$ cat src/rtl/if_fetch_unit.sv
// Instruction-fetch stage: owns the PC, drives a synchronous-read IM, and feeds IF/ID
// through a one-entry skid buffer. Define FETCH_PERF_CNT_EN to add fetch/stall counters.
module if_fetch_unit #(
  parameter int                ADDR_W   = 32,
  parameter int                INSTR_W  = 32,
  parameter logic [ADDR_W-1:0] RESET_PC = '0
) (
  input  logic                clk,
  input  logic                rst,
  output logic [ADDR_W-1:0]   im_addr,
  input  logic [0:INSTR_W-1]  im_dout,
  input  logic                stall,
  input  logic                redirect,
  input  logic [ADDR_W-1:0]   redirect_pc,
  output logic [ADDR_W-1:0]   if_pc,
  output logic [0:INSTR_W-1]  if_instr,
  output logic                if_valid
`ifdef FETCH_PERF_CNT_EN
  ,
  output logic [31:0]         perf_fetch_cnt,
  output logic [31:0]         perf_stall_cnt
`endif
);

  localparam logic [0:0] RUN  = 1'b0;
  localparam logic [0:0] HOLD = 1'b1;
  localparam logic [ADDR_W-1:0] PC_STEP = ADDR_W'(4);

  logic [0:0]         state;
  logic [ADDR_W-1:0]  pc_q;
  logic               rsp_vld_q;
  logic [ADDR_W-1:0]  rsp_pc_q;
  logic               skid_vld_q;
  logic [ADDR_W-1:0]  skid_pc_q;
  logic [0:INSTR_W-1] skid_instr_q;

  assign im_addr = pc_q;

  // NOTE: sequential state uses non-blocking assignments so every register samples
  // the pre-edge values of the others, regardless of statement order.
  always_ff @(posedge clk or posedge rst) begin
    if (rst) begin
      state        <= RUN;
      pc_q         <= RESET_PC;
      rsp_vld_q    <= 1'b0;
      rsp_pc_q     <= '0;
      skid_vld_q   <= 1'b0;
      skid_pc_q    <= '0;
      skid_instr_q <= '0;
      if_valid     <= 1'b0;
      if_pc        <= '0;
      if_instr     <= '0;
    end else if (redirect) begin
      pc_q       <= {redirect_pc[ADDR_W-1:2], 2'b00};
      rsp_vld_q  <= 1'b0;
      skid_vld_q <= 1'b0;
      if_valid   <= 1'b0;
      state      <= RUN;
    end else if (state == RUN) begin
      if (!stall) begin
        if_pc     <= rsp_pc_q;
        if_instr  <= im_dout;
        if_valid  <= rsp_vld_q;
        rsp_pc_q  <= pc_q;
        rsp_vld_q <= 1'b1;
        pc_q      <= pc_q + PC_STEP;
      end else if (rsp_vld_q) begin
        // Park the returning word; pc_q is re-presented so im_dout keeps word(pc_q).
        skid_pc_q    <= rsp_pc_q;
        skid_instr_q <= im_dout;
        skid_vld_q   <= 1'b1;
        rsp_pc_q     <= pc_q;
        state        <= HOLD;
      end else begin
        // The response slot now owns pc_q's word, so fetch moves on to the next one.
        rsp_pc_q  <= pc_q;
        rsp_vld_q <= 1'b1;
        pc_q      <= pc_q + PC_STEP;
      end
    end else if (!stall) begin
      // Drain the skid; rsp still names pc_q, whose word arrives from the last read,
      // so the address already moves to the following word.
      if_pc      <= skid_pc_q;
      if_instr   <= skid_instr_q;
      if_valid   <= skid_vld_q;
      skid_vld_q <= 1'b0;
      pc_q       <= pc_q + PC_STEP;
      state      <= RUN;
    end
  end

`ifdef FETCH_PERF_CNT_EN
  logic load_valid;

  always_comb begin
    load_valid = 1'b0;
    if (!redirect && !stall)
      load_valid = (state == RUN) ? rsp_vld_q : skid_vld_q;
  end

  always_ff @(posedge clk or posedge rst) begin
    if (rst) begin
      perf_fetch_cnt <= '0;
      perf_stall_cnt <= '0;
    end else begin
      if (load_valid && (perf_fetch_cnt != '1))
        perf_fetch_cnt <= perf_fetch_cnt + 32'd1;
      if (stall && if_valid && (perf_stall_cnt != '1))
        perf_stall_cnt <= perf_stall_cnt + 32'd1;
    end
  end
`endif

endmodule

$ cat config.mk
export PLATFORM = ihp-sg13g2
export DESIGN_NAME = if_fetch_unit
export DESIGN_NICKNAME = d
export VERILOG_FILES = /design/src/rtl/if_fetch_unit.sv
export SDC_FILE = /design/constraint.sdc
export NUM_CORES = 1
export LEC_CHECK = 0
export BUFFER_PORTS_ARGS = -buffer_cell sg13g2_buf_2
export CAP_MARGIN = 20
export CORE_UTILIZATION = 50
export DETAILED_ROUTE_END_ITERATION = 6
export GPL_ROUTABILITY_DRIVEN = 0
export PLACE_DENSITY = 0.75
export SLEW_MARGIN = 10
export SYNTH_ARGS = -nofsm -noshare
export SYNTH_HDL_FRONTEND = slang
export SYNTH_SLANG_ARGS = --single-unit
$ cat constraint.sdc
create_clock -name clk -period 4.1 [get_ports clk]
set_input_delay 0.41 -clock clk [delete_from_list [all_inputs] [get_ports clk]]
set_output_delay 0.41 -clock clk [all_outputs]
set_load 0.03 [all_outputs]
# [Word-level counts from Yosys, hierarchy flattened]
# Index checks and enable logic that the tools add are counted.
[classes] addsub=1 eq_ne=4 mux=27 n_bitwise=3 reduce_logical=7
[op_table] op="32-bit 2-to-1 mux" count=11
[op_table] op="32-bit by 3-bit adder with 32-bit output, second input constant" count=1
[op_table] op="1-bit 2-to-1 mux" count=16
[op_table] op="3-bit inequality test, second input constant" count=2
[op_table] op="2-bit AND reduction" count=3
[op_table] op="3-bit nonzero test" count=2
[op_table] op="4-bit AND reduction" count=1
[op_table] op="1-bit inverter" count=3
[op_table] op="3-bit AND reduction" count=1
[op_table] op="2-bit by 1-bit inequality test with 1-bit output, second input constant" count=1
[op_table] op="2-bit inequality test, second input constant" count=1
[word_totals] regBits=196 input_bits=68 output_inout_bits=97 elab_cells=52

# [Depth between registers and ports, before layout]
# Gate-level depths: netlist (run 1).
[logic_depth] depth_word=5 mapped_depth=9 ltp_nobuf=5

# [Least setup slack after synthesis (run 1)]
# OpenSTA, ideal clock, no wires.
[synth_timing] kind="flip-flop to flip-flop" startpoint="reg pc_q[9] (netlist: im_addr[9])" endpoint="reg pc_q[22] (netlist: im_addr[22])" setup_ps=122 t_arrival_ps=1238 required_ps=3978 slack_ps=2741 stages_incl_launch_ff=7 n_path_buf=1 period_less_slack_ps=1359 path_cell_list="dfrbpq_1 > buf_8 > nand4_1 > nor3_2 > nand4_1 > xnor2_1 > mux2_1"
[synth_via] elab_chain_cells=5 word_cells_on_any_way=6 classes_between="add/sub (1); mux (5)"
[synth_rtl] item="start, declared" line_no="30" rtl="logic [ADDR_W-1:0] pc_q;"
[synth_rtl] item="start signal, assigned" line_no="54" rtl="pc_q <= {redirect_pc[ADDR_W-1:2], 2'b00};"
[synth_rtl] item="start signal, assigned" line_no="66" rtl="pc_q <= pc_q + PC_STEP;"
[synth_rtl] item="start signal, assigned" line_no="78" rtl="pc_q <= pc_q + PC_STEP;"
[synth_rtl] item="32-bit by 3-bit adder with 32-bit output *" line_no="66, 78, 87"
[synth_rtl] item="32-bit 2-to-1 mux" line_no="67" rtl="end else if (rsp_vld_q) begin"
[synth_rtl] item="32-bit 2-to-1 mux" line_no="60" rtl="if (!stall) begin"
[synth_rtl] item="32-bit 2-to-1 mux *" line_no="59" rtl="end else if (state == RUN) begin"
[synth_rtl] item="32-bit 2-to-1 mux *" line_no="53" rtl="end else if (redirect) begin"
# Every way passes the cells marked *; elsewhere a longest branch is shown, timed or not. The select of a mux whose other input is x is not followed.
# A chain may end at the register's enable or synchronous reset.

# [Worst setup path after layout (run 1)]
[layout_timing] startpoint="reg state" endpoint="reg pc_q[14] (netlist: im_addr[14])"
[layout_via] elab_chain_cells=2 word_cells_on_any_way=4 classes_between="eq/ne (1); mux (2); reduce/logical (1)"
[layout_rtl] item="start, declared" line_no="29" rtl="logic [0:0] state;"
[layout_rtl] item="start signal, assigned" line_no="43" rtl="state <= RUN;"
[layout_rtl] item="start signal, assigned" line_no="58" rtl="state <= RUN;"
[layout_rtl] item="start signal, assigned" line_no="73" rtl="state <= HOLD;"
[layout_rtl] item="3-bit inequality test (no line) or 32-bit 2-to-1 mux (tied branches)"
[layout_rtl] item="2-bit AND reduction (no line) or 32-bit 2-to-1 mux (tied branches)"
# Parallel ways exist; a longest one is shown, timed or not.

==> results of run 1 <==
## metal layers
layer / share of wire, % / global-route usage (%)
Metal4: 0.33 / 0
Metal3: 46 / 13.7
Metal5: 0 / 0
Metal2: 53 / 19.4
## worst max-delay path, delay by kind of cell, from the launching register on
family,cells,cell delay [ns]
XOR/XNOR,1,0.13
flip-flops,1,0.23
buffers and inverters,1,0.18
AND/OR/NAND/NOR,2,0.43
AO/OA/AOI/OAI,2,0.63
## area by class of cell
cell class              instances  area (sq um)  area share [%]
repair buffers                253          2120            11.6
flip-flops and latches        188          9210            50.3
clock inverters                 4          21.8           0.119
inverters                       4          21.8           0.119
tie cells                       4          29.0           0.159
multi-input cells             493          5400            29.5
clock buffers                  49          1500            8.22
## layout by cell type, fill, tap and decap left out
master,instances
nor4_2,1
dfrbpq_1,188
nand2_1,37
nor3_2,1
tielo,4
xor2_1,21
nand4_1,13
nor3_1,2
and4_1,3
a21oi_1,127
nor2b_1,1
buf_2,158
o21ai_1,28
mux2_2,1
nor2_1,69
buf_8,33
and3_1,1
buf_16,16
mux2_1,97
nor4_1,2
inv_1,8
nand3_1,11
and2_1,70
buf_1,95
xnor2_1,8
## cell usage after synthesis, types with 2 or more instances
| library cell | count |
|---|---|
| nand3_1 | 11 |
| buf_1 | 51 |
| nand4_1 | 13 |
| o21ai_1 | 28 |
| nor4_1 | 2 |
| dfrbpq_1 | 188 |
| nor2_1 | 69 |
| a21oi_1 | 127 |
| and4_1 | 3 |
| nor3_1 | 2 |
| xor2_1 | 21 |
| nand2_1 | 37 |
| buf_2 | 5 |
| and2_1 | 70 |
| xnor2_1 | 8 |
| mux2_1 | 97 |
| inv_1 | 4 |
## through the flow
stage	utilization [%]	instance area, sq um
6_report	62.1	18300
3_3_place_gp	56.9	16800
5_1_grt	62.1	18300
4_1_cts	62.1	18300
3_5_place_dp	56.9	16800
2_1_floorplan	-	15100
## cell families (layout without fill, tap and decap cells)
group,after synthesis,in the layout,share of synthesized area (%)
mux,98,98,11.8
simple gates,211,211,11.9
compound gates,155,155,9.33
other cells,1,4,0.0481
flops,188,188,61.1
buf+inv,61,310,3.06
xor+xnor,29,29,2.79
## power breakdown
part,switching (mW),internal (mW)
clock network,0.544,1.16
registers,0.137,2.88
logic,0.319,0.272
total,1.00,4.32
## how the worst min path moves through the flow
stage               slack (ns)            from            to
global placement          0.29     if_instr[1]   if_instr[1]
floorplan                 0.30       rsp_vld_q     rsp_vld_q
detailed placement        0.29    if_instr[11]  if_instr[11]
finish                    0.21  redirect_pc[5]    im_addr[5]
CTS                       0.18  redirect_pc[5]    im_addr[5]
global route              0.18  redirect_pc[5]    im_addr[5]
## sequential cells by signal, indices dropped and copies added, names as in the netlist
name	flops
if_instr	32
if_pc	30
rsp_pc_q	30
im_addr	30
skid_pc_q	30
skid_vld_q	1
rsp_vld_q	1
state	1
skid_instr_q	32
if_valid	1
==> impl_metrics.tcl, run 1 <==
set metrics [dict create \
    syn_area_sq_um 15100 \
    p_per_area_nw_per_um2 290 \
    fin_skew_ns 0.00524 \
    cp_slowest_cell "o21ai_1" \
    critPathLaunchType "flop" \
    min_path_type "primary input to flop" \
    critPathKind "flop to flop" \
    post-place-ws_ns 2.03 \
    wl_metal3_um 12300 \
    crit_path_max_fanout 8 \
    die_w_um 209 \
    clk_pin_slew_ns 0.03 \
    area_delta_synth_final_pct 21.4 \
    dieArea_sq_um 43500 \
    ctsResizeCount 0 \
    power_mw 5.32 \
    io_pins 165 \
    root_buffer "buf_8" \
    drv_fanout 1 \
    grt_max_degree 17 \
    hold_buffers 0 \
    track_usage_pct 8.16 \
    status "complete, but fails checks" \
    cts-buffers-inserted 49 \
    io_buffer_count 158 \
    die_y_um 209 \
    power.leakage_nw 828 \
    max-cap-violations 0 \
    post_drt_wl_per_cell_um 26.8 \
    placedCellCount 942 \
    antenna_found_initial 0 \
    taps 0 \
    critPathLaunch "state" \
    layout-drive-gt1-share_pct 21.1 \
    synth_area_leaders "dfrbpq_1 61%, mux2_1 12%, a21oi_1 7.6%" \
    worstReg2RegStart "state" \
    cts_max_level 5 \
    drc_errors 0 \
    yosysTopAreaCell "dfrbpq_1" \
    worstReg2RegEnd "im_addr[14]" \
    ys_ff_latch 188 \
    syn-instance-count 743 \
    rows 45 \
    synth_cell_types 24 \
    synth_top_area_share_pct 61.1 \
    final_antenna_net_count 0 \
    wl_metal2_um 14200 \
    grt-ovfl-total 0 \
    holdWs_ns 0.207 \
    grt_pass1_vias 6216 \
    path_cells "o21ai_1, and2_1, buf_1, nand4_1, xor2_1, o21ai_1" \
    hold_viol_final 0 \
    grt_pass1_wl_um 41000 \
    violations "fanout limit" \
    cts_tree "done" \
    num_antenna_cells 0 \
    dp_hpwl_um 20500 \
    core_sq_um 29500 \
    initial_core_util_pct 51.1 \
    finalWirelength_um 26600 \
    setup_viol 0 \
    viasPerCell 5.81 \
    cts_max_path_buffers 3 \
    reg2reg_slack_ns 2.37 \
    max_stage_delay_ns 0.53 \
    cp_data_arrival_time_ns 1.97 \
    critical_path.most_common_cell "o21ai_1" \
    fin_ws_ns 2.37 \
    fillers 1458 \
    wl_metal4_um 87 \
    hold_depth 3 \
    syn_area_per_cell_sq_um 20.3 \
    synth_top_flop_cell "dfrbpq_1" \
    yosys_warnings 1 \
    endpoint_kind "flop" \
    max_freq_mhz 576 \
    fin_cells 995 \
    drtIter0Drc 234 \
    max_slew_margin_pct 74.4 \
    vias 5779 \
    tightestPinTransition_ns 0.642 \
    final_nets 1061 \
    crit_required_ns 4.33 \
    post-cts-setup-buffers 0 \
    yosysSeqAreaShare_pct 61.1 \
    rsz0062_at_grt "no" \
    slew_violations 0 \
    fin_setup_tns_ns 0 \
    clkSinkCount 188 \
    clock_latency_ns 0.37 \
    crit_path_end "im_addr[14]" \
    final.period_utilization_pct 42.3 \
    ir_drop_v 0.00585 \
    reg2regPathDepth 6 \
    min_period_ns 1.73 \
    drtPass1Iterations 4 \
]
(Power assumes the default switching activity.)
==> inputs of run 2 (changes only) <==
==> constraint.sdc (replaced) <==
create_clock -name clk -period 1.8 [get_ports clk]
set_input_delay 0.18 -clock clk [delete_from_list [all_inputs] [get_ports clk]]
set_output_delay 0.18 -clock clk [all_outputs]
set_load 0.03 [all_outputs]
==> run 2 against run 1 <==
Compared with the run above:
- the flow still finishes with violations (fanout limit)
- combinational power grew 140%
- register-to-register slack got worse by 2.0 ns
- critical endpoint is now skid_pc_q[21]
- hold slack got worse by 0.18 ns
- cell area increased by 5.4%
- clock power rose by 130%
==> impl_metrics.tcl, run 2 (same netlist as run 1, synthesis figures left out) <==
set metrics [dict create \
    dp_hpwl_um 20900 \
    layout-drive-gt1-share_pct 21.2 \
    slew_violations 0 \
    wl_metal4_um 291 \
    top_regs "if_instr x32, skid_instr_q x32" \
    antenna_found_initial 0 \
    p_per_area_nw_per_um2 633 \
    cts_tree "done" \
    critPathKind "primary input to flop" \
    power.leakage_nw 800 \
    endpoint_kind "flop" \
    final_common_cell "dfrbpq_1" \
    fin_setup_tns_ns 0 \
    drtPass1Iterations 4 \
    max-cap-violations 0 \
    max_freq_mhz 677 \
    use_metal2_pct 21.0 \
    die_w_um 209 \
    clkSinkCount 188 \
    ctsResizeCount 0 \
    violations "fanout limit" \
    viasPerCell 5.73 \
    wl_metal2_um 15300 \
    rows 45 \
    setup_viol 0 \
    track_usage_pct 8.67 \
    drtIter0Drc 224 \
    taps 0 \
    busiest_layer "Metal2" \
    use_metal4_pct 0.133 \
    core_sq_um 29500 \
    min_period_ns 1.48 \
    crit_required_ns 2.05 \
    clock_latency_ns 0.37 \
    cts_max_level 5 \
    finalWirelength_um 28400 \
    min_path_type "primary input to flop" \
    io_buffer_count 158 \
    post-cts-setup-buffers 0 \
    rsz0062_at_grt "no" \
    critPathLaunchType "primary input" \
    initial_core_util_pct 51.1 \
    drc_errors 0 \
    hold_buffers 40 \
    ir_drop_v 0.00822 \
    die_y_um 209 \
    max_slew_margin_pct 82.5 \
    clk_pin_slew_ns 0.03 \
    vias 6061 \
    grt_pass1_wl_um 43600 \
    final_antenna_net_count 0 \
    area_delta_synth_final_pct 28.0 \
    cts_max_path_buffers 3 \
    power_mw 12.2 \
    tightestPinTransition_ns 0.438 \
    grt_max_degree 17 \
    post_drt_wl_per_cell_um 26.8 \
    grt_pass1_vias 6516 \
    io_pins 165 \
    num_antenna_cells 0 \
    final_cell_mix "188 x dfrbpq_1, 168 x buf_2, 127 x a21oi_1" \
    root_buffer "buf_8" \
    holdWs_ns 0.0228 \
    crit_path_max_fanout 8 \
    final.period_utilization_pct 82.0 \
    wl_metal3_um 12700 \
    cp_data_arrival_time_ns 1.73 \
    drv_fanout 1 \
    fin_skew_ns 0.00937 \
    dieArea_sq_um 43500 \
    grt-ovfl-total 0 \
    hold_viol_final 0 \
    final_nets 1124 \
    metal3_usage_pct 14.2 \
    status "complete, but fails checks" \
    cts-buffers-inserted 49 \
]
-- run 2: cell count changes in the layout (fill, tap and decap cells not counted) --
cell	before	now
dlygate4sd3_1	0	52
buf_2	158	168
buf_1	95	93
buf_4	0	2
buf_8	33	34
inv_1	8	7
inv_4	0	1
-- run 2: final timing paths --
kind	start	end	slack, ns	depth (start not counted)
max	stall	skid_pc_q[21]	0.32	7
min	im_dout[11]	skid_instr_q[11]	0.02	2
max reg2reg	im_addr[9]	im_addr[20]	0.34	6
min reg2reg	if_pc[26]	if_pc[26]	0.30	2
max in group asynchronous	rst	if_instr[16]	1.21	4
min in group asynchronous	rst	im_addr[24]	0.22	3
-- run 2: final cells by class --
type                       instances  area [sq um]
multi-input combinational        493          5400
tie                                4          29.0
inverter                           4          27.2
sequential                       188          9210
timing repair buffer             316          3100
clock inverter                     4          21.8
clock buffer                      49          1500
fill                            1341         10200
-- run 2: layer usage --
layer	vias up	part of all wire [%]
Metal1	3325	-
Metal2	2685	54
Metal3	51	45
Metal4	0	1.0
Metal5	-	0
-- run 2: power by group --
group          internal (mW)  total, mW  switching (mW)
Combinational          0.689       1.44           0.750
Sequential              6.57       6.89           0.315
Clock                   2.64       3.89            1.25
-- run 2: worst max-delay path, stage by stage --
cell	delay (ns)
dlygate4sd3_1	0.37
buf_2	0.11
nand2_1	0.08
nor3_1	0.36
buf_2	0.26
buf_2	0.18
mux2_1	0.19
-- run 2: per-stage QoR --
stage	std cells	utilization (%)	setup WS (ns)	area, sq um
floorplan	746	-	0.441	15100
global placement	953	57.4	0.346	16900
CTS	1046	64.8	0.337	19100
finish	1058	65.4	0.324	19300
global route	1058	65.4	0.239	19300
detailed placement	953	57.4	0.342	16900
==> inputs of run 3 (changes only) <==
==> constraint.sdc (replaced) <==
create_clock -name clk -period 1.5 [get_ports clk]
set_input_delay 0.15 -clock clk [delete_from_list [all_inputs] [get_ports clk]]
set_output_delay 0.15 -clock clk [all_outputs]
set_load 0.03 [all_outputs]
==> run 3 against run 2 <==
Compared with the run above:
- the flow still finishes with violations (fanout limit)
- critical path type is now flop to flop
- via count up 3.7%
- sequential cell count stayed put
- first-iteration DRC count grew 24%
- sequential share of layout area shrank 0.98 points
- global-route usage is 0.18 points higher
==> impl_metrics.tcl, run 3 (same netlist as run 1, synthesis figures left out) <==
set metrics [dict create \
    status "complete, but fails checks" \
    placedCellCount 978 \
    final_common_cell "dfrbpq_1" \
    area_delta_synth_final_pct 30.6 \
    final_nets 1164 \
    utilization_pct 66.8 \
    clkSinkCount 188 \
    io_pins 165 \
    critPathKind "flop to flop" \
    cts_max_level 5 \
    cts-buffers-inserted 49 \
    critPathLaunchType "flop" \
    setup_viol 0 \
    final_antenna_net_count 0 \
    fin_skew_ns 0.00465 \
    post-place-ws_ns 0.111 \
    die_w_um 209 \
    clk_pin_slew_ns 0.03 \
    fin_cells 1098 \
    grt-ovfl-total 0 \
    root_buffer "buf_8" \
    drv_fanout 1 \
    post_dp_cell_area_sq_um 17100 \
    cp_data_arrival_time_ns 1.59 \
    hold_viol_final 0 \
    reg2reg_slack_ns 0.16 \
    initial_core_util_pct 51.1 \
    rows 45 \
    fin_ws_ns 0.162 \
    max_slew_margin_pct 88.6 \
    min_path_type "primary input to flop" \
    grt_pass1_vias 6710 \
    taps 0 \
    min_period_ns 1.34 \
    ir_drop_v 0.00857 \
    cts_max_path_buffers 3 \
    p_per_area_nw_per_um2 747 \
    core_sq_um 29500 \
    endpoint_kind "flop" \
    max_freq_mhz 747 \
    drc_errors 0 \
    critPathLaunch "im_addr[8]" \
    clock_latency_ns 0.37 \
    max-cap-violations 0 \
    top_regs "if_instr x32, skid_instr_q x32" \
    final.period_utilization_pct 89.2 \
    vias 6285 \
    crit_path_max_fanout 5 \
    post_drt_wl_per_cell_um 26.4 \
    rsz0062_at_grt "no" \
    layout-drive-gt1-share_pct 20.7 \
    dp_hpwl_um 21400 \
    finalWirelength_um 29000 \
    io_buffer_count 158 \
    track_usage_pct 8.85 \
    post-route-cell-area_sq_um 19700 \
    cts_tree "done" \
    dieArea_sq_um 43500 \
    crit_required_ns 1.75 \
    tightestPinTransition_ns 0.286 \
    slew_violations 0 \
    reg2regPathDepth 6 \
    power_mw 14.7 \
    num_antenna_cells 0 \
    drtPass1Iterations 4 \
    crit_path_end "im_addr[30]" \
    power.leakage_nw 786 \
    grt_pass1_wl_um 44700 \
    fin_setup_tns_ns 0 \
    worstReg2RegEnd "im_addr[30]" \
    worstReg2RegStart "im_addr[8]" \
    die_y_um 209 \
    viasPerCell 5.72 \
    holdWs_ns 0.0553 \
    violations "fanout limit" \
    grt_max_degree 17 \
    drtIter0Drc 278 \
    final_cell_mix "188 x dfrbpq_1, 170 x buf_2, 127 x a21oi_1" \
    antenna_found_initial 0 \
]
[run 3: cell count changes in the layout (fill, tap and decap cells not counted), sizes merged]
cell and change:
dlygate4sd3 +11, buf +29
[run 3: worst min path at each step]
stage | slack (ns) | cells after the start | from | endpoint
after CTS | 0.03 | 3 | redirect_pc[27] | im_addr[27]
final | 0.06 | 3 | redirect_pc[27] | im_addr[27]
after global routing | 0.03 | 3 | redirect_pc[27] | im_addr[27]
after detailed placement | 0.29 | 2 | if_instr[15] | if_instr[15]
after global placement | 0.29 | 2 | if_instr[4] | if_instr[4]
after floorplan | 0.25 | 2 | redirect_pc[9] | im_addr[9]
[run 3: area by class of cell]
| class | instances | area, sq um |
|---|---|---|
| Multi-Input combinational cell | 493 | 5410 |
| Clock inverter | 4 | 21.8 |
| Inverter | 4 | 27.2 |
| Tie cell | 4 | 29.0 |
| Fill cell | 1293 | 9780 |
| Timing Repair Buffer | 356 | 3490 |
| Sequential cell | 188 | 9210 |
| Clock buffer | 49 | 1500 |
[run 3: metal layers]
| metal | wire length (um) | global-route usage (%) |
|---|---|---|
| Metal5 | 0 | 0 |
| Metal4 | 219 | 0 |
| Metal2 | 15900 | 22.1 |
| Metal3 | 12800 | 14.1 |
[run 3: what timing repair did]
item                                    4_1_cts  5_1_grt
hold endpoints to repair                     86        0
setup buffers                                 0        4
endpoints found under the setup margin        0        4
hold buffers                                 63        0
resized for setup                             0        1
[run 3: critical path, stage by stage (launching register included)]
cell      delay (ns)
dfrbpq_1        0.23
nand4_1         0.12
buf_1           0.14
nor4_2          0.28
nand4_1         0.20
xnor2_1         0.13
mux2_1          0.12
[run 3: power by group]
part,internal (mW),switching [mW]
Combinational,0.854,0.922
Sequential,7.89,0.365
Clock,3.17,1.52
Total,11.9,2.80
